This design was run with modified .lib files in place of the original ASAP7 PDK's. Gate delays, capacitances and power were changed (see the excerpt below), so these are not the results of the original ASAP7. The PDK's .lef, .gds and wire RC files are unchanged.

<file path="config.mk">
export PLATFORM = asap7
export DESIGN_NAME = perf_uart_reporter
export DESIGN_NICKNAME = d
export VERILOG_FILES = /design/src/rtl/perf_uart_reporter.sv
export SDC_FILE = /design/constraint.sdc
export NUM_CORES = 1
export LEC_CHECK = 0
export BUFFER_PORTS_ARGS = -buffer_cell BUFx2_ASAP7_75t_R
export CORE_MARGIN = 1
export CORE_UTILIZATION = 36
export CORNER = WC
export DETAILED_ROUTE_END_ITERATION = 6
export PLACE_DENSITY_LB_ADDON = 0.05
export SLEW_MARGIN = 20
export SYNTH_ARGS = -nofsm -noshare
export SYNTH_HDL_FRONTEND = slang
export SYNTH_SLANG_ARGS = --single-unit
export WC_NLDM_LIB_FILES = /design/modified/asap7sc7p5t_AO_RVT_SS_nldm_211120.lib /design/modified/asap7sc7p5t_INVBUF_RVT_SS_nldm_220122.lib /design/modified/asap7sc7p5t_OA_RVT_SS_nldm_211120.lib /design/modified/asap7sc7p5t_SIMPLE_RVT_SS_nldm_211120.lib /design/modified/asap7sc7p5t_SEQ_RVT_SS_nldm_220123.lib
</file>
<file path="constraint.sdc">
# times in ps, capacitances in fF
create_clock -name clk -period 1050 [get_ports clk]
set_input_delay 157.5 -clock clk [delete_from_list [all_inputs] [get_ports clk]]
set_output_delay 157.5 -clock clk [all_outputs]
set_load 10 [all_outputs]
</file>
<file path="src/rtl/perf_uart_reporter.sv">
// perf_uart_reporter: snapshots core performance counters and sends them as a 14-byte UART 8N1 frame
//   clk, rst_n                          : core clock, asynchronous active-low reset
//   start                               : level request, sampled only while idle
//   clk_cycles .. invalid_clk_cycles    : counters captured into the snapshot on start acceptance
//   tx                                  : UART line, idle high, LSB first
//   busy                                : high from start acceptance until the last stop bit ends
//   done                                : one-cycle pulse after the final stop bit
module perf_uart_reporter #(
    parameter int         CLKS_PER_BIT = 651,
    parameter logic [7:0] SYNC_BYTE    = 8'hA5
) (
    input  logic        clk,
    input  logic        rst_n,
    input  logic        start,
    input  logic [27:0] clk_cycles,
    input  logic [12:0] retired_instructions,
    input  logic [12:0] predictions_made,
    input  logic [12:0] correct_predictions,
    input  logic [12:0] invalid_clk_cycles,
    output logic        tx,
    output logic        busy,
    output logic        done
);
    localparam int CNT_W = $clog2(CLKS_PER_BIT);
    typedef enum logic [2:0] {IDLE, START_BIT, DATA, STOP, FIN} state_t;
    state_t           state_q, state_d;
    logic [CNT_W-1:0] baud_q, baud_d;
    logic [2:0]       bit_q, bit_d;
    logic [3:0]       idx_q, idx_d;
    logic [7:0]       chk_q, chk_d, shift_q, shift_d;
    logic [79:0]      snap_q, snap_d;
    logic             tx_q, tx_d, busy_q, busy_d, done_q, done_d;
    logic             bit_end;
    logic [95:0]      payload;
    logic [7:0]       cur_byte;
    // Bytes 1..12 of the frame, little endian, fields zero-extended
    assign payload  = {3'b0, snap_q[79:67], 3'b0, snap_q[66:54], 3'b0, snap_q[53:41],
                       3'b0, snap_q[40:28], 4'b0, snap_q[27:0]};
    assign cur_byte = idx_q == 4'd0  ? SYNC_BYTE :
                      idx_q == 4'd13 ? chk_q :
                      8'(payload >> {idx_q - 4'd1, 3'b000});
    assign bit_end  = baud_q == CNT_W'(CLKS_PER_BIT - 1);
    always_ff @(posedge clk or negedge rst_n) begin
        if (!rst_n) begin
            state_q <= IDLE;
            baud_q  <= '0;
            bit_q   <= '0;
            idx_q   <= '0;
            chk_q   <= '0;
            shift_q <= '0;
            snap_q  <= '0;
            tx_q    <= 1'b1;
            busy_q  <= 1'b0;
            done_q  <= 1'b0;
        end else begin
            state_q <= state_d;
            baud_q  <= baud_d;
            bit_q   <= bit_d;
            idx_q   <= idx_d;
            chk_q   <= chk_d;
            shift_q <= shift_d;
            snap_q  <= snap_d;
            tx_q    <= tx_d;
            busy_q  <= busy_d;
            done_q  <= done_d;
        end
    end
    always_comb begin
        state_d = state_q;
        baud_d  = '0;
        bit_d   = bit_q;
        idx_d   = idx_q;
        chk_d   = chk_q;
        shift_d = shift_q;
        snap_d  = snap_q;
        if (state_q == START_BIT || state_q == DATA || state_q == STOP)
            baud_d = bit_end ? '0 : baud_q + 1'b1;
        case (state_q)
            IDLE: if (start) begin
                state_d = START_BIT;
                idx_d   = '0;
                chk_d   = '0;
                snap_d  = {invalid_clk_cycles, correct_predictions, predictions_made,
                           retired_instructions, clk_cycles};
            end
            // Bytes are fetched at the end of their start bit; the checksum folds in B1..B12 only
            START_BIT: if (bit_end) begin
                state_d = DATA;
                bit_d   = '0;
                shift_d = cur_byte;
                chk_d   = (idx_q != 4'd0 && idx_q != 4'd13) ? chk_q ^ cur_byte : chk_q;
            end
            DATA: if (bit_end) begin
                state_d = bit_q == 3'd7 ? STOP : DATA;
                bit_d   = bit_q + 3'd1;
                shift_d = shift_q >> 1;
            end
            STOP: if (bit_end) begin
                state_d = idx_q == 4'd13 ? FIN : START_BIT;
                idx_d   = idx_q + 4'd1;
            end
            FIN:     state_d = IDLE;
            default: state_d = IDLE;
        endcase
    end
    // Outputs are registered from the next state so the line never glitches
    always_comb begin
        tx_d   = state_d == START_BIT ? 1'b0 : state_d == DATA ? shift_d[0] : 1'b1;
        busy_d = state_d == START_BIT || state_d == DATA || state_d == STOP;
        done_d = state_d == FIN;
    end
    assign tx   = tx_q;
    assign busy = busy_q;
    assign done = done_q;
endmodule

</file>
<file path="asap7_excerpts/config.mk">
# Some lines of asap7/config.mk
# A value set with ?= is a default, which the design's own settings replace.
export DONT_USE_CELLS          = *x1p*_ASAP7* *xp*_ASAP7*
export DONT_USE_CELLS          += SDF* ICG*
export IO_PLACER_H             ?= M4
export IO_PLACER_V             ?= M5
export PLACE_DENSITY ?= 0.60
export MIN_ROUTING_LAYER       ?= M2
export MIN_CLK_ROUTING_LAYER   ?= M4
export MAX_ROUTING_LAYER       ?= M7
</file>
<file path="asap7_excerpts/tech.lef">
# Some lines of asap7/lef/asap7_tech_1x_201209.lef
LAYER M2
  TYPE ROUTING ;
  DIRECTION HORIZONTAL ;
  WIDTH 0.018 ;
  PITCH 0.045 0.036 ;
END M2
LAYER M3
  TYPE ROUTING ;
  DIRECTION VERTICAL ;
  PITCH 0.036 ;
  WIDTH 0.018 ;
END M3
LAYER M4
  TYPE ROUTING ;
  DIRECTION HORIZONTAL ;
  PITCH 0.048 ;
  WIDTH 0.024 ;
END M4
LAYER M5
  TYPE ROUTING ;
  DIRECTION VERTICAL ;
  PITCH 0.048 ;
  WIDTH 0.024 ;
END M5
LAYER M6
  TYPE ROUTING ;
  DIRECTION HORIZONTAL ;
  PITCH 0.064 ;
  WIDTH 0.032 ;
END M6
LAYER M7
  TYPE ROUTING ;
  DIRECTION VERTICAL ;
  PITCH 0.064 ;
  WIDTH 0.032 ;
  TYPE ROUTING ;
  DIRECTION VERTICAL ;
END M7
# Some lines of asap7/lef/asap7sc7p5t_28_R_1x_220121a.lef
SITE asap7sc7p5t
  CLASS CORE ;
  SIZE 0.054 BY 0.270 ;
END asap7sc7p5t
</file>
<file path="asap7_excerpts/setRC.tcl">
# Some lines of asap7/setRC.tcl
# Resistance in kohm and capacitance in fF, per um of wire. Final timing uses extracted values instead.
set_layer_rc -layer M2 -resistance 4.62311E-02 -capacitance 1.84542E-01
set_layer_rc -layer M3 -resistance 3.63251E-02 -capacitance 1.53955E-01
set_layer_rc -layer M4 -resistance 2.03083E-02 -capacitance 1.89434E-01
set_layer_rc -layer M5 -resistance 1.93005E-02 -capacitance 1.71593E-01
set_layer_rc -layer M6 -resistance 1.18619E-02 -capacitance 1.76146E-01
set_layer_rc -layer M7 -resistance 1.25311E-02 -capacitance 1.47030E-01
set_wire_rc -signal -resistance 3.23151E-02 -capacitance 1.73323E-01
set_wire_rc -clock -resistance 5.13971E-02 -capacitance 1.44549E-01
</file>
<file path="asap7_excerpts/modified/cells.lib">
/* modified .lib: these are not the original PDK's values */
/* An excerpt, not the whole library; the values are the modified ones that the flow read. Cells:
   for some kinds of gate, the type with the most instances after synthesis of run 1. Some cells of
   the worst setup path after layout of run 1 are included. Some of that path's arcs have their
   delay table, with only the index points near the path's slews and loads. Where several tables fit
   an arc's edges, the slowest sets its delay; tables that set no delay on this path are left out.
   Further tables are examples, with their first few index points only. Units and nominal
   conditions, the same in each file, are given once. Everything else is left out. */
/* /design/modified/asap7sc7p5t_AO_RVT_SS_nldm_211120.lib (modified) */
library (asap7sc7p5t_AO_RVT_SS_nldm_211120) {
  delay_model : table_lookup;
  capacitive_load_unit (1,ff);
  leakage_power_unit : "1pW";
  time_unit : "1ps";
  voltage_unit : "1V";
  nom_voltage : 0.63;
  lu_table_template (delay_template_7x7_x1) {
    variable_1 : input_net_transition;
    variable_2 : total_output_net_capacitance;
  }
  power_lut_template (power_template_7x7_x1) {
    variable_1 : input_transition_time;
    variable_2 : total_output_net_capacitance;
  }
  cell (AO21x1_ASAP7_75t_R) {
    area : 0.08748;
    leakage_power () {
      value : 1579.61;
    }
    pin (Y) {
      direction : output;
      function : "(A1 * A2) + (B)";
      max_capacitance : 46.08;
      internal_power () {
        related_pin : "B";
        when : "(!A1 * !A2)";
        rise_power (power_template_7x7_x1) {
          index_1 ("5, 10, 20");
          index_2 ("0.72, 1.44");
          values ( \
            "0.128805, 0.133031", \
            "0.125074, 0.129463", \
            "0.118214, 0.122097" \
          );
        }
      }
    }
    pin (A1) {
      direction : input;
      capacitance : 0.44762;
    }
    pin (A2) {
      direction : input;
      capacitance : 0.459579;
    }
    pin (B) {
      direction : input;
      capacitance : 0.460353;
    }
  }
  cell (AOI22x1_ASAP7_75t_R) {
    area : 0.1458;
    pin (Y) {
      direction : output;
      function : "(!A1 * !B1) + (!A1 * !B2) + (!A2 * !B1) + (!A2 * !B2)";
      max_capacitance : 46.08;
      timing () {
        related_pin : "A2";
        timing_sense : negative_unate;
        timing_type : combinational;
        when : "(A1 * !B1 * B2)";
        cell_rise (delay_template_7x7_x1) {
          index_1 ("20, 40, 80");
          index_2 ("0.72, 1.44");
          values ( \
            "24.6162, 30.2486", \
            "31.0476, 37.4196", \
            "39.3251, 47.8659" \
          );
        }
      }
    }
    pin (A1) {
      direction : input;
      capacitance : 0.859261;
    }
    pin (A2) {
      direction : input;
      capacitance : 0.976218;
    }
    pin (B1) {
      direction : input;
      capacitance : 0.783981;
    }
    pin (B2) {
      direction : input;
      capacitance : 0.903365;
    }
  }
}
/* /design/modified/asap7sc7p5t_INVBUF_RVT_SS_nldm_220122.lib (modified) */
library (asap7sc7p5t_INVBUF_RVT_SS_nldm_211120) {
  lu_table_template (delay_template_7x7_x1) {
    variable_1 : input_net_transition;
    variable_2 : total_output_net_capacitance;
  }
  cell (BUFx2_ASAP7_75t_R) {
    area : 0.0729;
    leakage_power () {
      value : 2866.57;
    }
    pin (Y) {
      direction : output;
      function : "A";
      max_capacitance : 92.16;
    }
    pin (A) {
      direction : input;
      capacitance : 0.430525;
    }
  }
  cell (BUFx3_ASAP7_75t_R) {
    area : 0.08748;
    pin (Y) {
      direction : output;
      function : "A";
      max_capacitance : 92.16;
      timing () {
        related_pin : "A";
        timing_sense : positive_unate;
        timing_type : combinational;
        cell_rise (delay_template_7x7_x1) {
          index_1 ("80, 160, 320");
          index_2 ("23.04, 46.08");
          values ( \
            "109.261, 167.988", \
            "126.129, 184.596", \
            "149.088, 207.729" \
          );
        }
      }
    }
    pin (A) {
      direction : input;
      capacitance : 0.499551;
    }
  }
  cell (INVx1_ASAP7_75t_R) {
    area : 0.04374;
    leakage_power () {
      value : 700.086;
    }
    pin (Y) {
      direction : output;
      function : "!A";
      max_capacitance : 46.08;
      timing () {
        related_pin : "A";
        timing_sense : negative_unate;
        timing_type : combinational;
        cell_rise (delay_template_7x7_x1) {
          index_1 ("5, 10");
          index_2 ("0.72, 1.44");
          values ( \
            "11.4264, 16.8168", \
            "13.4613, 18.8889" \
          );
        }
      }
    }
    pin (A) {
      direction : input;
      capacitance : 0.572978;
    }
  }
}
/* /design/modified/asap7sc7p5t_OA_RVT_SS_nldm_211120.lib (modified) */
library (asap7sc7p5t_OA_RVT_SS_nldm_211120) {
  lu_table_template (delay_template_7x7_x1) {
    variable_1 : input_net_transition;
    variable_2 : total_output_net_capacitance;
  }
  cell (OA211x2_ASAP7_75t_R) {
    area : 0.11664;
    leakage_power () {
      value : 3479.32;
    }
    pin (Y) {
      direction : output;
      function : "(A1 * B * C) + (A2 * B * C)";
      max_capacitance : 92.16;
      timing () {
        related_pin : "B";
        timing_sense : positive_unate;
        timing_type : combinational;
        when : "(A1 * A2 * C)";
        cell_fall (delay_template_7x7_x1) {
          index_1 ("40, 80, 160");
          index_2 ("1.44, 2.88");
          values ( \
            "105.291, 115.427", \
            "130.069, 139.938", \
            "172.038, 182.896" \
          );
        }
      }
    }
    pin (A1) {
      direction : input;
      capacitance : 0.438942;
    }
    pin (A2) {
      direction : input;
      capacitance : 0.466961;
    }
    pin (B) {
      direction : input;
      capacitance : 0.353994;
    }
    pin (C) {
      direction : input;
      capacitance : 0.363901;
    }
  }
}
/* /design/modified/asap7sc7p5t_SIMPLE_RVT_SS_nldm_211120.lib (modified) */
library (asap7sc7p5t_SIMPLE_RVT_SS_nldm_211120) {
  lu_table_template (delay_template_7x7_x1) {
    variable_1 : input_net_transition;
    variable_2 : total_output_net_capacitance;
  }
  power_lut_template (power_template_7x7_x1) {
    variable_1 : input_transition_time;
    variable_2 : total_output_net_capacitance;
  }
  cell (AND2x4_ASAP7_75t_R) {
    area : 0.1458;
    pin (Y) {
      direction : output;
      function : "(A * B)";
      max_capacitance : 184.32;
      timing () {
        related_pin : "A";
        timing_sense : positive_unate;
        timing_type : combinational;
        cell_rise (delay_template_7x7_x1) {
          index_1 ("40, 80, 160");
          index_2 ("2.88, 5.76");
          values ( \
            "39.1117, 45.176", \
            "46.9885, 53.2477", \
            "58.0775, 64.635" \
          );
        }
      }
    }
    pin (A) {
      direction : input;
      capacitance : 0.952813;
    }
    pin (B) {
      direction : input;
      capacitance : 0.914873;
    }
  }
  cell (AND3x1_ASAP7_75t_R) {
    area : 0.08748;
    leakage_power () {
      value : 1266.55;
    }
    pin (Y) {
      direction : output;
      function : "(A * B * C)";
      max_capacitance : 46.08;
    }
    pin (A) {
      direction : input;
      capacitance : 0.548668;
    }
    pin (B) {
      direction : input;
      capacitance : 0.511133;
    }
    pin (C) {
      direction : input;
      capacitance : 0.510343;
    }
  }
  cell (NAND2x1_ASAP7_75t_R) {
    area : 0.08748;
    leakage_power () {
      value : 1132.09;
    }
    pin (Y) {
      direction : output;
      function : "(!A) + (!B)";
      max_capacitance : 46.08;
      timing () {
        related_pin : "B";
        timing_sense : negative_unate;
        timing_type : combinational;
        cell_fall (delay_template_7x7_x1) {
          index_1 ("160, 320");
          index_2 ("0.72, 1.44");
          values ( \
            "50.5038, 67.6966", \
            "61.677, 85.1166" \
          );
        }
      }
    }
    pin (A) {
      direction : input;
      capacitance : 0.739919;
    }
    pin (B) {
      direction : input;
      capacitance : 0.739555;
    }
  }
  cell (NOR2x1_ASAP7_75t_R) {
    area : 0.08748;
    leakage_power () {
      value : 1190.23;
    }
    pin (Y) {
      direction : output;
      function : "(!A * !B)";
      max_capacitance : 46.08;
      timing () {
        related_pin : "A";
        timing_sense : negative_unate;
        timing_type : combinational;
        cell_rise (delay_template_7x7_x1) {
          index_1 ("5, 10, 20");
          index_2 ("0.72, 1.44, 2.88");
          values ( \
            "13.3869, 17.851, 26.6818", \
            "14.9537, 19.4509, 28.318", \
            "17.6661, 22.1969, 31.1179" \
          );
        }
      }
      internal_power () {
        related_pin : "B";
        rise_power (power_template_7x7_x1) {
          index_1 ("5, 10");
          index_2 ("0.72, 1.44, 2.88");
          values ( \
            "0.214876, 0.218003, 0.21972", \
            "0.209114, 0.212866, 0.216004" \
          );
        }
      }
    }
    pin (A) {
      direction : input;
      capacitance : 0.959009;
    }
    pin (B) {
      direction : input;
      capacitance : 0.974767;
    }
  }
  cell (OR3x1_ASAP7_75t_R) {
    area : 0.08748;
    leakage_power () {
      value : 1886.73;
    }
    pin (Y) {
      direction : output;
      function : "(A) + (B) + (C)";
      max_capacitance : 46.08;
      timing () {
        related_pin : "A";
        timing_sense : positive_unate;
        timing_type : combinational;
        cell_rise (delay_template_7x7_x1) {
          index_1 ("5, 10");
          index_2 ("0.72, 1.44");
          values ( \
            "18.2883, 22.9213", \
            "19.9462, 24.6021" \
          );
        }
      }
    }
    pin (A) {
      direction : input;
      capacitance : 0.477786;
    }
    pin (B) {
      direction : input;
      capacitance : 0.444486;
    }
    pin (C) {
      direction : input;
      capacitance : 0.444939;
    }
  }
  cell (TIEHIx1_ASAP7_75t_R) {
    area : 0.04374;
    leakage_power () {
      value : 1.71535;
    }
    pin (H) {
      direction : output;
      function : "1";
    }
  }
  cell (XNOR2x2_ASAP7_75t_R) {
    area : 0.16038;
    leakage_power () {
      value : 3706.35;
    }
    pin (Y) {
      direction : output;
      function : "(A * B) + (!A * !B)";
      max_capacitance : 92.16;
      timing () {
        related_pin : "A";
        timing_sense : positive_unate;
        timing_type : combinational;
        when : "B";
        cell_rise (delay_template_7x7_x1) {
          index_1 ("5, 10, 20");
          index_2 ("1.44, 2.88");
          values ( \
            "32.8704, 38.9367", \
            "34.2346, 40.303", \
            "36.9232, 42.9805" \
          );
        }
      }
    }
    pin (A) {
      direction : input;
      capacitance : 0.685665;
    }
    pin (B) {
      direction : input;
      capacitance : 0.652681;
    }
  }
}
/* /design/modified/asap7sc7p5t_SEQ_RVT_SS_nldm_220123.lib (modified) */
library (asap7sc7p5t_SEQ_RVT_SS_nldm_220123) {
  lu_table_template (delay_template_7x7) {
    variable_1 : input_net_transition;
    variable_2 : total_output_net_capacitance;
  }
  power_lut_template (passive_power_template_7x1) {
    variable_1 : input_transition_time;
  }
  cell (DFFASRHQNx1_ASAP7_75t_R) {
    area : 0.37908;
    leakage_power () {
      value : 4524.96;
    }
    pin (QN) {
      direction : output;
      function : "IQN";
      max_capacitance : 46.08;
      timing () {
        related_pin : "CLK";
        timing_sense : non_unate;
        timing_type : rising_edge;
        cell_rise (delay_template_7x7) {
          index_1 ("20, 40, 80");
          index_2 ("2.88, 5.76, 11.52, 23.04");
          values ( \
            "148.777, 181.133, 237.381, 345.043", \
            "158.81, 191.177, 247.515, 355.302", \
            "174.618, 206.985, 263.308, 371.074" \
          );
        }
      }
    }
    pin (CLK) {
      direction : input;
      capacitance : 0.47304;
      internal_power () {
        when : "(!D * !RESETN * !SETN * !QN)";
        rise_power (passive_power_template_7x1) {
          index_1 ("5, 10, 20");
          values ( \
            "0.231372, 0.229659, 0.226945" \
          );
        }
      }
    }
    pin (D) {
      direction : input;
      capacitance : 0.575314;
    }
    pin (RESETN) {
      direction : input;
      capacitance : 0.767387;
    }
    pin (SETN) {
      direction : input;
      capacitance : 1.11879;
    }
    ff (IQN,IQNN) {
      clear : "!SETN";
      clocked_on : "CLK";
      next_state : "!D";
      preset : "!RESETN";
    }
  }
}
</file>
# results with the modified .lib
After elaboration in Yosys (flattened, before gate mapping). Cells that the tools add are included.

Flip-flop bits (word level): 119. Input bits: 83.

Add/subtract/negate cells: 4. Equal/unequal tests: 16. Shift-type cells: 1. Mux-type cells: 26. Bitwise gates (word level): 1. Reductions and logical operators: 15.

Operator list (number): right shift 93 x 7 -> 8 bit (1); two-way mux 8 bit (7); case mux 8 bit (2 select lines) (2); two-way mux 3 bit (7); two-way mux 10 bit (2); equality test 3 x 2 -> 1 bit, second input constant (4); case mux 3 bit (4 select lines) (1); adder 10 x 1 -> 10 bit, second input constant (1); equality test 10 bit, second input constant (1); two-way mux 4 bit (2); != test 2 bit, second input constant (4); case mux 4 bit (2 select lines) (1); bitwise XOR 8 bit (1); equality test 3 x 1 -> 1 bit, second input constant (2); equality test 3 bit, second input constant (2); case mux 3 bit (2 select lines) (1); AND reduction 3 bit (2); nonzero test 2 bit (3); adder 4 x 1 -> 4 bit, second input constant (1); equality test 4 bit, second input constant (1); zero test 4 bit (1); logical OR 1 bit (4); != test 4 bit, second input constant (1); AND reduction 4 bit (1); other kinds (8) (10).

Logic depth before layout (Yosys ltp). Gate-level depths: netlist of run 1.

Depth in word-level cells: 8. Gate-level depth with buffers: 9.

Least setup slack after synthesis of run 1. OpenSTA, ideal clock, no wires.

Path kind: flip-flop to flip-flop. Start point: register idx_q[1]. End point: register chk_q[1]. Data arrival time: 586.6 ps. Data required time: 1001.3 ps. Slack: 414.7 ps. Stages on the path, launching flop included: 8. Buffers on the path: 1. Path through: DFFASRHQNx1 > AND2x2 > XNOR2x1 > BUFx2 > OA211x2 > OA211x2 > AOI22x1 > AND2x4.

Cells in the longest elaborated chain, start to end: 8. Elaborated cells on any way between the ends: 15.

RTL lines: start: declaration (line 29) `logic [3:0] idx_q, idx_d;`; start signal: assignment (line 59) `idx_q <= idx_d;`; subtractor 4 x 1 -> 4 bit (line 41) `8'(payload >> {idx_q - 4'd1, 3'b000});`; right shift 93 x 7 -> 8 bit (line 41); two-way mux 8 bit (line 40) `idx_q == 4'd13 ? chk_q :`; two-way mux 8 bit (line 39) `assign cur_byte = idx_q == 4'd0 ? SYNC_BYTE :`; bitwise XOR 8 bit (line 91) `chk_d = (idx_q != 4'd0 && idx_q != 4'd13) ? chk_q ^ cur_byte : chk_q;`; two-way mux 8 bit (line 91); two-way mux 8 bit (line 87) `START_BIT: if (bit_end) begin`; case mux 8 bit (2 select lines) (line 78) `case (state_q)`; end signal: assignment (line 60) `chk_q <= chk_d;`; end: declaration (line 30) `logic [7:0] chk_q, chk_d, shift_q, shift_d;`.

Parallel ways exist; a longest one is shown, timed or not. The select of a mux whose other input is x is not followed. A chain may end at the register's enable or synchronous reset.

Final worst setup path of run 1.
Start point: register idx_q[0]. End point: register chk_q[1].

The elaborated chain is that of the path after synthesis.

The excerpt's cells in the synthesized netlist of run 1.
Cells by type: DFFASRHQNx1 (number 118, area of all instances 44.731 µm²); AO21x1 (number 109, area of all instances 9.535 µm²); NOR2x1 (number 72, area of all instances 6.299 µm²); AND3x1 (number 43, area of all instances 3.762 µm²); INVx1 (number 34, area of all instances 1.487 µm²); NAND2x1 (number 32, area of all instances 2.799 µm²); BUFx2 (number 30, area of all instances 2.187 µm²); OA211x2 (number 27, area of all instances 3.149 µm²); OR3x1 (number 19, area of all instances 1.662 µm²); BUFx3 (number 8, area of all instances 0.700 µm²); XNOR2x2 (number 3, area of all instances 0.481 µm²); AOI22x1 (number 3, area of all instances 0.437 µm²); AND2x4 (number 2, area of all instances 0.292 µm²); TIEHIx1 (number 1, area of all instances 0.044 µm²); types not in the excerpt (29) (number 135, area of all instances 16.563 µm²); all cells (number 636, area of all instances 94.128 µm²).

Slew, load and delay along the final worst setup path of run 1. With extracted wires. A load is pins plus wire; the timer also models wire resistance, so a delay can differ from the table's value at that load.

Path kind: flip-flop to flip-flop. Clock arrival at the launching flip-flop: 141.3 ps.

Arcs: DFFASRHQNx1 (timing arc CLK -> QN, edges rise -> rise, input wire delay 0.0 ps, input transition 26.8 ps, output load 5.80 fF, arc delay 184.7 ps); BUFx3 (timing arc A -> Y, edges rise -> rise, input wire delay 0.4 ps, input transition 150.0 ps, output load 28.45 fF, arc delay 134.4 ps); NAND2x1 (timing arc B -> Y, edges rise -> fall, input wire delay 6.5 ps, input transition 180.0 ps, output load 0.60 fF, arc delay 48.8 ps); OA211x2 (timing arc B -> Y, edges fall -> fall, input wire delay 0.1 ps, input transition 68.4 ps, output load 0.55 fF, arc delay 116.7 ps); OA211x2 (timing arc A1 -> Y, edges fall -> fall, input wire delay 0.1 ps, input transition 38.0 ps, output load 2.58 fF, arc delay 99.8 ps); OA211x2 (timing arc A1 -> Y, edges fall -> fall, input wire delay 0.1 ps, input transition 52.5 ps, output load 1.07 fF, arc delay 94.8 ps); AOI22x1 (timing arc A2 -> Y, edges fall -> rise, input wire delay 0.1 ps, input transition 37.2 ps, output load 0.97 fF, arc delay 32.3 ps); AND2x4 (timing arc A -> Y, edges rise -> rise, input wire delay 0.0 ps, input transition 44.7 ps, output load 0.67 fF, arc delay 35.4 ps).

Data arrival time: 895.4 ps. Data required time: 1146.7 ps. Slack: 251.3 ps.

# results with the modified .lib
==> impl_metrics.ini, run 1 <==
[outcome]
status = finished, final reports clean

[pwr]
p_per_area_nw_per_um2 = 2080
ir_drop_mv = 1.12
power.total_uw = 234
p_leak_nw = 1580

[final_layout]
multi_input_area_um2 = 44.1
regArea_um2 = 44.7
nFillCells = 1333
layout_common_cells = 118 x DFFASRHQNx1, 118 x TIEHIx1, 109 x AO21x1
area_growth_pct = 19.5
num_antenna_cells = 0
num-nets-final = 911
drive_gt1_share_pct = 29.2

[clocking]
holdBufCountCts = 0
cts.path.max_buffers = 2
cts.sinks = 118
clk_pin_slew_worst_paths_ps = 27
cts-root-buf = BUFx4
numCtsBuffers = 17
cts-resized-gates = 0
clk_latency_ps = 143
htree_num_levels = 4
cts_setup_buffers = 0
cts_tree = done

[yosys]
synth_warnings = 1
syn_area_um2 = 94.1
synth_cell_types = 43
ys_seq_elements = 118
synth_area_per_cell_um2 = 0.148
synth-seq-area-share_pct = 47.5
synthCells = 636

[place]
port_buffers = 85
hpwl_um = 1530
pre_cts_slack_ps = 264
place.gp.congestion = 0.566

[setup_path]
setup.worst_path.start_class = register
cp_max_fo = 41
crit_type = register to register
end_kind = register
cp.arrival_ps = 895
worstPathRequired_ps = 1147

[timing]
final.setup.worst_slack_ps = 251
maxSlewHeadroom_pct = 25.5
final-hold-violation-count = 0
hold_ws_ps = 8.41
finalCritPeriodShare_pct = 76.1
setup_violations = 0
slew_violations = 0
fmax_mhz = 1250
skew_ps = 9.22
tns_ps = 0
tightest_slew_ps = 238
rsz0062_at_grt = false
post-route-min-period_ps = 799

[min_path]
hp-class = input pin to async pin

[detailed_routing]
drc = 0
viasPerCell = 6.83
drt_pre_antenna_iters = 3
wl_per_cell_um = 2.21
vias = 6540
postRouteWirelength_um = 2110
postRouteAntennaNets = 0
drtIter0Drc = 133

[floorplanning]
die_y_um = 18.2
rows = 59
fp.dieW_um = 18.2
core_area_um2 = 256
io_pins = 86
dieArea_um2 = 330
start_util_pct = 36.7

[flow_run]
drv_cap = 0

[global_route]
grt_pass1_wl_um = 3290
grt_max_degree = 76
first_global_vias = 6414
gr-total-overflow = 0
grtUsageTotal_pct = 7.94
state kept, by name, indices dropped and copies added (netlist names):
register / count
done: 1
chk_q: 8
tx: 1
shift_q: 8
snap_q: 80
busy: 1
state_q: 2
baud_q: 10
bit_q: 3
idx_q: 4
per-layer routing:
metal	wire length, um	track usage [%]	share of wire, %
M2	852	18.3	40
M3	1040	15.8	49
M4	144	2.50	6.8
M5	74	2.36	3.5
M6	0	0	0
M7	0	0	0
path summary, 6_finish.rpt:
path	slack (ps)	end	startpoint	cells after the start
hold reg to reg	139	shift_q[7]	shift_q[7]	1
max in group asynchronous	764	snap_q[64]	rst_n	4
setup reg to reg	251	chk_q[1]	idx_q[0]	7
setup / recovery	251	chk_q[1]	idx_q[0]	7
hold / removal	8	busy	rst_n	1
min in group clk	42	snap_q[30]	retired_instructions[2]	2
cells by family (layout without fill, tap and decap cells):
group	Yosys count	after routing	share of synthesized area [%]
other	1	118	0.0465
AND/OR/NAND/NOR	225	225	22.0
XOR/XNOR	5	5	0.867
flip-flops	118	118	47.5
AO/OA/AOI/OAI	208	208	24.0
buffers and inverters	79	166	5.61
stage by stage:
step / utilization (%) / cells / instance area (um2)
6_report: 43.9 / 958 / 113
3_5_place_dp: 41.5 / 923 / 106
5_1_grt: 43.9 / 958 / 113
4_1_cts: 43.6 / 954 / 112
3_3_place_gp: 41.5 / 923 / 106
2_1_floorplan: - / 753 / 99.2
critical path: stages (launching register included):
cell         delay [ps]
DFFASRHQNx1         185
BUFx3               134
NAND2x1              49
OA211x2             117
OA211x2             100
OA211x2              95
AOI22x1              32
AND2x4               35
where the power goes:
group	total (mW)	internal, mW	switching, mW
clock	0.138	0.0916	0.0459
combinational	0.0113	0.00448	0.00579
sequential	0.0850	0.0846	0
synthesized netlist by cell type:
cell | n | area, um2
AND2x2 | 28 | 2.45
AND2x4 | 2 | 0.292
AND3x1 | 43 | 3.76
AND4x1 | 5 | 0.510
AND4x2 | 1 | 0.117
AND5x2 | 1 | 0.292
AO211x2 | 2 | 0.467
AO21x1 | 109 | 9.54
AO21x2 | 1 | 0.102
AO221x1 | 3 | 0.437
AO32x1 | 5 | 0.583
AOI211x1 | 4 | 0.700
AOI21x1 | 4 | 0.467
AOI221x1 | 2 | 0.408
AOI22x1 | 3 | 0.437
BUFx12f | 1 | 0.262
BUFx2 | 30 | 2.19
BUFx3 | 8 | 0.700
BUFx4f | 3 | 0.350
BUFx8 | 1 | 0.175
DFFASRHQNx1 | 118 | 44.7
INVx1 | 34 | 1.49
INVx2 | 2 | 0.117
NAND2x1 | 32 | 2.80
NAND2x2 | 4 | 0.583
NAND3x1 | 1 | 0.160
NAND3x2 | 1 | 0.292
NOR2x1 | 72 | 6.30
OA211x2 | 27 | 3.15
OA21x2 | 17 | 1.74
OA221x2 | 2 | 0.467
OA222x2 | 1 | 0.175
OA22x2 | 7 | 1.02
OA31x2 | 3 | 0.656
OAI21x1 | 13 | 1.52
OAI22x1 | 5 | 0.729
OR2x2 | 12 | 1.05
OR3x1 | 19 | 1.66
OR4x1 | 4 | 0.408
TIEHIx1 | 1 | 0.0437
XNOR2x1 | 1 | 0.175
XNOR2x2 | 3 | 0.481
XOR2x2 | 1 | 0.160
final cells by class:
cell class,instances,area share (%)
inverters,36,1.43
multi-input cells,438,39.2
clock buffers,23,4.24
tie cells,118,4.59
well taps,118,3.06
flip-flops and latches,118,39.8
repair buffers,99,7.23
clock inverters,8,0.544
No activity file was read; power rests on OpenSTA's default activity.
==> inputs of run 2 (changes only) <==
--- a/config.mk
+++ b/config.mk
@@ -5,6 +5,7 @@
 export SDC_FILE = /design/constraint.sdc
 export NUM_CORES = 1
 export LEC_CHECK = 0
+export ABC_AREA = 1
 export BUFFER_PORTS_ARGS = -buffer_cell BUFx2_ASAP7_75t_R
 export CORE_MARGIN = 1
 export CORE_UTILIZATION = 36
==> constraint.sdc (replaced) <==
# times in ps, capacitances in fF
create_clock -name clk -period 810 [get_ports clk]
set_input_delay 121.5 -clock clk [delete_from_list [all_inputs] [get_ports clk]]
set_output_delay 121.5 -clock clk [all_outputs]
set_load 10 [all_outputs]
# results with the modified .lib
==> run 2 against run 1 <==
Against the previous run: core utilization increased by 1.9 points; final cell count is 23% higher; hold slack gained 1.7 ps; count of clock-buffer cells in the layout increased by 2; sequential share of layout area is 5.2 points lower; clock power rose by 49%; clock skew about the same; critical endpoint is now chk_q[2]; highest routed layer unchanged.
==> impl_metrics.ini, run 2 <==
[global_route]
use_m4_pct = 2.13
grt_pass1_wl_um = 3390
first_global_vias = 6394
grt_max_degree = 78
m2_usage_pct = 19.0
use_m3_pct = 13.4
grtUsageTotal_pct = 7.49
gr-total-overflow = 0
grt.busiest_layer = M2

[setup_path]
cp_max_fo = 14
setup.worst_path.start_class = register
crit_type = register to register
worstPathRequired_ps = 909
cp.arrival_ps = 772
end_kind = register

[final_layout]
largest_register_ffs = 80
num-nets-final = 1120
design_area_um2 = 130
num_antenna_cells = 0
regMostFlops = snap_q
reg_top3 = snap_q (80), baud_q (10)
area_growth_pct = 24.9
fin_cells = 1174
final_common_cell = NOR2x1
final_core_util_pct = 45.8
layout_common_cells = 210 x NOR2x1, 165 x BUFx2, 118 x DFFASRHQNx1, 118 x TIEHIx1, 92 x INVx1
drive_gt1_share_pct = 26.2

[floorplanning]
fp.dieW_um = 19.0
core_area_um2 = 283
die_y_um = 19.0
rows = 62
io_pins = 86
start_util_pct = 36.7
dieArea_um2 = 360

[pwr]
switching_power_uw = 156
p_comb_share_pct = 27.0
p_seq_share_pct = 37.7
p_per_area_nw_per_um2 = 4480
p_leak_nw = 1550
p_sw_share_pct = 26.8
p_int_uw = 424
ir_drop_mv = 1.96
pwr-share-clk_pct = 35.3

[timing]
skew_ps = 9.18
tightest_slew_ps = 237
setup_violations = 0
final-hold-violation-count = 0
hold_ws_ps = 10.1
fmax_mhz = 1490
rsz0062_at_grt = false
finalCritPeriodShare_pct = 83.1
maxSlewHeadroom_pct = 26.1
tns_ps = 0
slew_violations = 0
post-route-min-period_ps = 673

[detailed_routing]
vias = 7102
postRouteAntennaNets = 0
drc = 0
drt_pre_antenna_iters = 3
postRouteWirelength_um = 2160
viasPerCell = 6.05
drtIter0Drc = 210
wl_per_cell_um = 1.84

[yosys]
synth_area_per_cell_um2 = 0.137
yosys-top-cells-count = 210 x NOR2x1, 118 x DFFASRHQNx1, 92 x INVx1
synth_warnings = 1
synth_cell_types = 32
synth_most_common_cell = NOR2x1
syn_area_um2 = 104
synthCells = 759
synth_top_cell_by_area = DFFASRHQNx1
synth_top_area_share_pct = 43.1
synth-seq-area-share_pct = 43.1
async_flop_share_pct = 100
ys_seq_elements = 118
ys_top_cells_by_area = DFFASRHQNx1 43%, NOR2x1 18%, AO21x1 7.3%
synth_ff_type = DFFASRHQNx1

[flow_run]
drv_cap = 0

[place]
hpwl_um = 1540
post-place-cells = 1057
placedInstanceArea_um2 = 116
port_buffers = 85
place.gp.congestion = 0.539

[clocking]
cts.path.max_buffers = 2
clk_latency_ps = 145
cts-resized-gates = 0
clk_pin_slew_worst_paths_ps = 28
cts.sinks = 118
htree_num_levels = 4
cts_tree = done
cts-root-buf = BUFx4
numCtsBuffers = 17

[outcome]
status = finished, final reports clean

[min_path]
hp-class = input pin to register
run 2: cell type report:
cell class,instances,area (um2)
clock inverter,7,0.627
fill,1536,153
timing repair buffer,181,14.8
tap,124,3.62
sequential,118,44.7
inverter,96,4.33
clock buffer,25,5.67
tie,118,5.16
multi-input combinational,505,50.7
run 2: timing repair:
action,in CTS,in global routing
hold buffers,38,43
setup buffers,0,0
endpoints found under the setup margin,0,0
endpoints found under the hold margin,84,43
run 2: layer usage:
| layer | wire (um) | part of all wire, % |
|---|---|---|
| M2 | 1000 | 47 |
| M6 | 0 | 0 |
| M5 | 67 | 3.1 |
| M7 | 0 | 0 |
| M3 | 985 | 46 |
| M4 | 98 | 4.5 |
run 2: per-stage QoR:
step,power (mW),setup slack [ps]
after floorplan,0.348,243
after global placement,0.372,150
after detailed placement,0.372,143
after CTS,0.581,137
after global routing,0.602,112
final,0.581,137
run 2: worst paths after layout:
kind / from / to / slack, ps / cells past startpoint
max reg2reg: idx_q[0] / chk_q[2] / 137 / 11
max: idx_q[0] / chk_q[2] / 137 / 11
min in group asynchronous: rst_n / state_q[1] / 24 / 3
min: clk_cycles[26] / snap_q[26] / 10 / 2
min reg2reg: shift_q[7] / shift_q[7] / 132 / 1
max in group asynchronous: rst_n / snap_q[20] / 530 / 6
run 2: logic make-up after synthesis:
family	after synthesis	synth area share, %
AOI/OAI and AO/OA	148	14.5
xor gates and xnor gates	8	1.26
and+or+nand+nor	349	33.1
DFF	118	43.1
buffers and inverters	135	8.01
other	1	0.0422
run 2: power groups by stage:
stage	Clock, mW	Combinational, mW	Sequential [mW]
after global placement	0	0.149	0.223
after CTS	0.208	0.153	0.220
after detailed placement	0	0.150	0.222
after global routing	0.214	0.166	0.222
final	0.205	0.157	0.219
after floorplan	0	0.132	0.216
run 2: worst max-delay path, stage by stage (launching register included):
cell and delay (ps):
DFFASRHQNx1 191, BUFx6f 81, XOR2x1 83, BUFx3 75
AOI21x1 26, NOR2x1 22, NOR2x1 20, NOR2x1 23
INVx1 21, NOR2x1 29, NOR3x1 28, NOR3x1 24
==> inputs of run 3 (changes only) <==
--- a/config.mk
+++ b/config.mk
@@ -5,7 +5,7 @@
 export SDC_FILE = /design/constraint.sdc
 export NUM_CORES = 1
 export LEC_CHECK = 0
-export ABC_AREA = 1
+export ABC_AREA = 0
 export BUFFER_PORTS_ARGS = -buffer_cell BUFx2_ASAP7_75t_R
 export CORE_MARGIN = 1
 export CORE_UTILIZATION = 36
==> constraint.sdc (replaced) <==
# times in ps, capacitances in fF
create_clock -name clk -period 660 [get_ports clk]
set_input_delay 99 -clock clk [delete_from_list [all_inputs] [get_ports clk]]
set_output_delay 99 -clock clk [all_outputs]
set_load 10 [all_outputs]
# results with the modified .lib
==> run 3 against run 2 <==
Against the previous run: total power is 29% lower; wire length is 3.2% higher; clock power is 24% higher; critical path type unchanged; core utilization is 2.1 points higher; clock skew is 0.66 ps higher; sequential cell count stayed put; cell area is 5.3% lower.
==> impl_metrics.ini, run 3 (synthesized netlist as in run 1, its figures left out) <==
[outcome]
status = finished, final reports clean

[setup_path]
end_kind = register
critPathLaunch = idx_q[1]
reg2reg_from = idx_q[1]
cp_max_fo = 12
cp.arrival_ps = 737
r2r_cells = 7
rrSetupSlack_ps = 16
worstReg2RegEnd = chk_q[4]
setup.worst_path.start_class = register
worstPathRequired_ps = 754
crit_type = register to register

[final_layout]
drive_gt1_share_pct = 37.6
nFillCells = 1333
layout_common_cells = 164 x BUFx2, 118 x DFFASRHQNx1, 118 x TIEHIx1
regMostFlops = snap_q
final_common_cell = BUFx2
reg_top3 = snap_q (80), baud_q (10)
num-nets-final = 1024
num_antenna_cells = 0
area_growth_pct = 30.4
largest_register_ffs = 80

[floorplanning]
start_util_pct = 36.7
io_pins = 86
die_y_um = 18.2
dieArea_um2 = 330
core_area_um2 = 256
fp.dieW_um = 18.2
rows = 59

[min_path]
hold_depth = 3
holdCritStartpoint = invalid_clk_cycles[4]
min_to = snap_q[71]
hp-class = input pin to register

[place]
port_buffers = 85
hpwl_um = 1590
pre_cts_slack_ps = 14.1
place.gp.congestion = 0.557

[global_route]
first_global_vias = 6639
grt_pass1_wl_um = 3430
grt_max_degree = 74
gr-total-overflow = 0
grtUsageTotal_pct = 8.27

[detailed_routing]
drt_pre_antenna_iters = 3
drc = 0
viasPerCell = 6.60
dr_wl_m4_um = 147
m3_wirelength_um = 1150
drtIter0Drc = 166
postRouteWirelength_um = 2220
postRouteAntennaNets = 0
wl_m2_um = 875
vias = 7072
wl_per_cell_um = 2.08

[flow_run]
drv_cap = 0

[clocking]
cts.sinks = 118
htree_num_levels = 4
cts.path.max_buffers = 2
numCtsBuffers = 17
cts_tree = done
clk_latency_ps = 143
cts-root-buf = BUFx4
clk_pin_slew_worst_paths_ps = 27

[timing]
final-hold-violation-count = 0
fmax_mhz = 1550
setup_violations = 0
skew_ps = 9.84
maxSlewHeadroom_pct = 48.5
slew_violations = 0
finalCritPeriodShare_pct = 97.5
post-route-min-period_ps = 644
tightest_slew_ps = 165
tns_ps = 0
rsz0062_at_grt = false
final.setup.worst_slack_ps = 16.4

[pwr]
p_per_area_nw_per_um2 = 3370
p_leak_nw = 1900
ir_drop_mv = 2.76
[run 3: cell count changes in the layout (fill, tap and decap cells not counted), moves of 13 or more]
cell and change:
BUFx3 +30, OA211x2 +27, NOR2x1 -138, OA21x2 +13, AND3x1 +17, NOR3x1 -44, AOI21x1 -37, INVx1 -58
AO21x1 +22, NAND2x1 +23
[run 3: metrics by stage]
stage	utilization (%)	instances	hold slack, ps	power (mW)	instance area, um2
floorplan	-	753	36.9	0.144	99.2
CTS	46.9	1048	0.106	0.415	120
detailed placement	42.5	951	131	0.155	109
global placement	42.5	951	129	0.155	109
global route	47.9	1071	0.395	0.424	123
finish	47.9	1071	8.40	0.414	123
[run 3: worst max-delay path by stage]
stage               slack, ps  cells after the start       end
global placement           16                      7  chk_q[1]
global route                3                      7  chk_q[4]
floorplan                  25                      7  chk_q[1]
CTS                         4                      7  chk_q[1]
detailed placement         14                      7  chk_q[4]
finish                     16                      7  chk_q[4]
[run 3: per-layer routing]
layer  GRT usage (%)  share of wire (%)  vias to the layer above
M1                 -                  -                     2700
M2              19.2                 39                     3972
M3              17.1                 52                      334
M4              2.40                6.6                       66
M5              1.74                2.3                        0
M6                 0                  0                        0
M7                 0                  0                        -
[run 3: worst max-delay path: stages (launching register included)]
cell	delay, ps
DFFASRHQNx1	165
BUFx6f	64
AND2x4	38
XNOR2x1	49
OA211x2	119
AO221x1	70
AOI21x1	25
OA21x2	64
[run 3: report_power, final]
| part | internal, mW | total (mW) | switching, mW |
|---|---|---|---|
| Clock | 0.179 | 0.255 | 0.0757 |
| Combinational | 0.0126 | 0.0245 | 0.0105 |
| Sequential | 0.135 | 0.135 | 0 |
| Total | 0.326 | 0.414 | 0.0863 |
[run 3: timing repair]
item | in CTS | in global routing
hold buffers | 66 | 14
endpoints found under the setup margin | 0 | 9
endpoints found under the hold margin | 136 | 28
setup buffers | 0 | 4
resized for setup | 0 | 7
[run 3: layout make-up]
class                           instances  area (um2)  area share, %
Clock inverter                          8       0.700          0.570
Timing Repair Buffer                  212        17.3           14.1
Clock buffer                           23        5.67           4.62
Inverter                               36        1.62           1.32
Multi-Input combinational cell        438        44.1           36.0
Tie cell                              118        5.16           4.21
Tap cell                              118        3.44           2.80
Sequential cell                       118        44.7           36.4
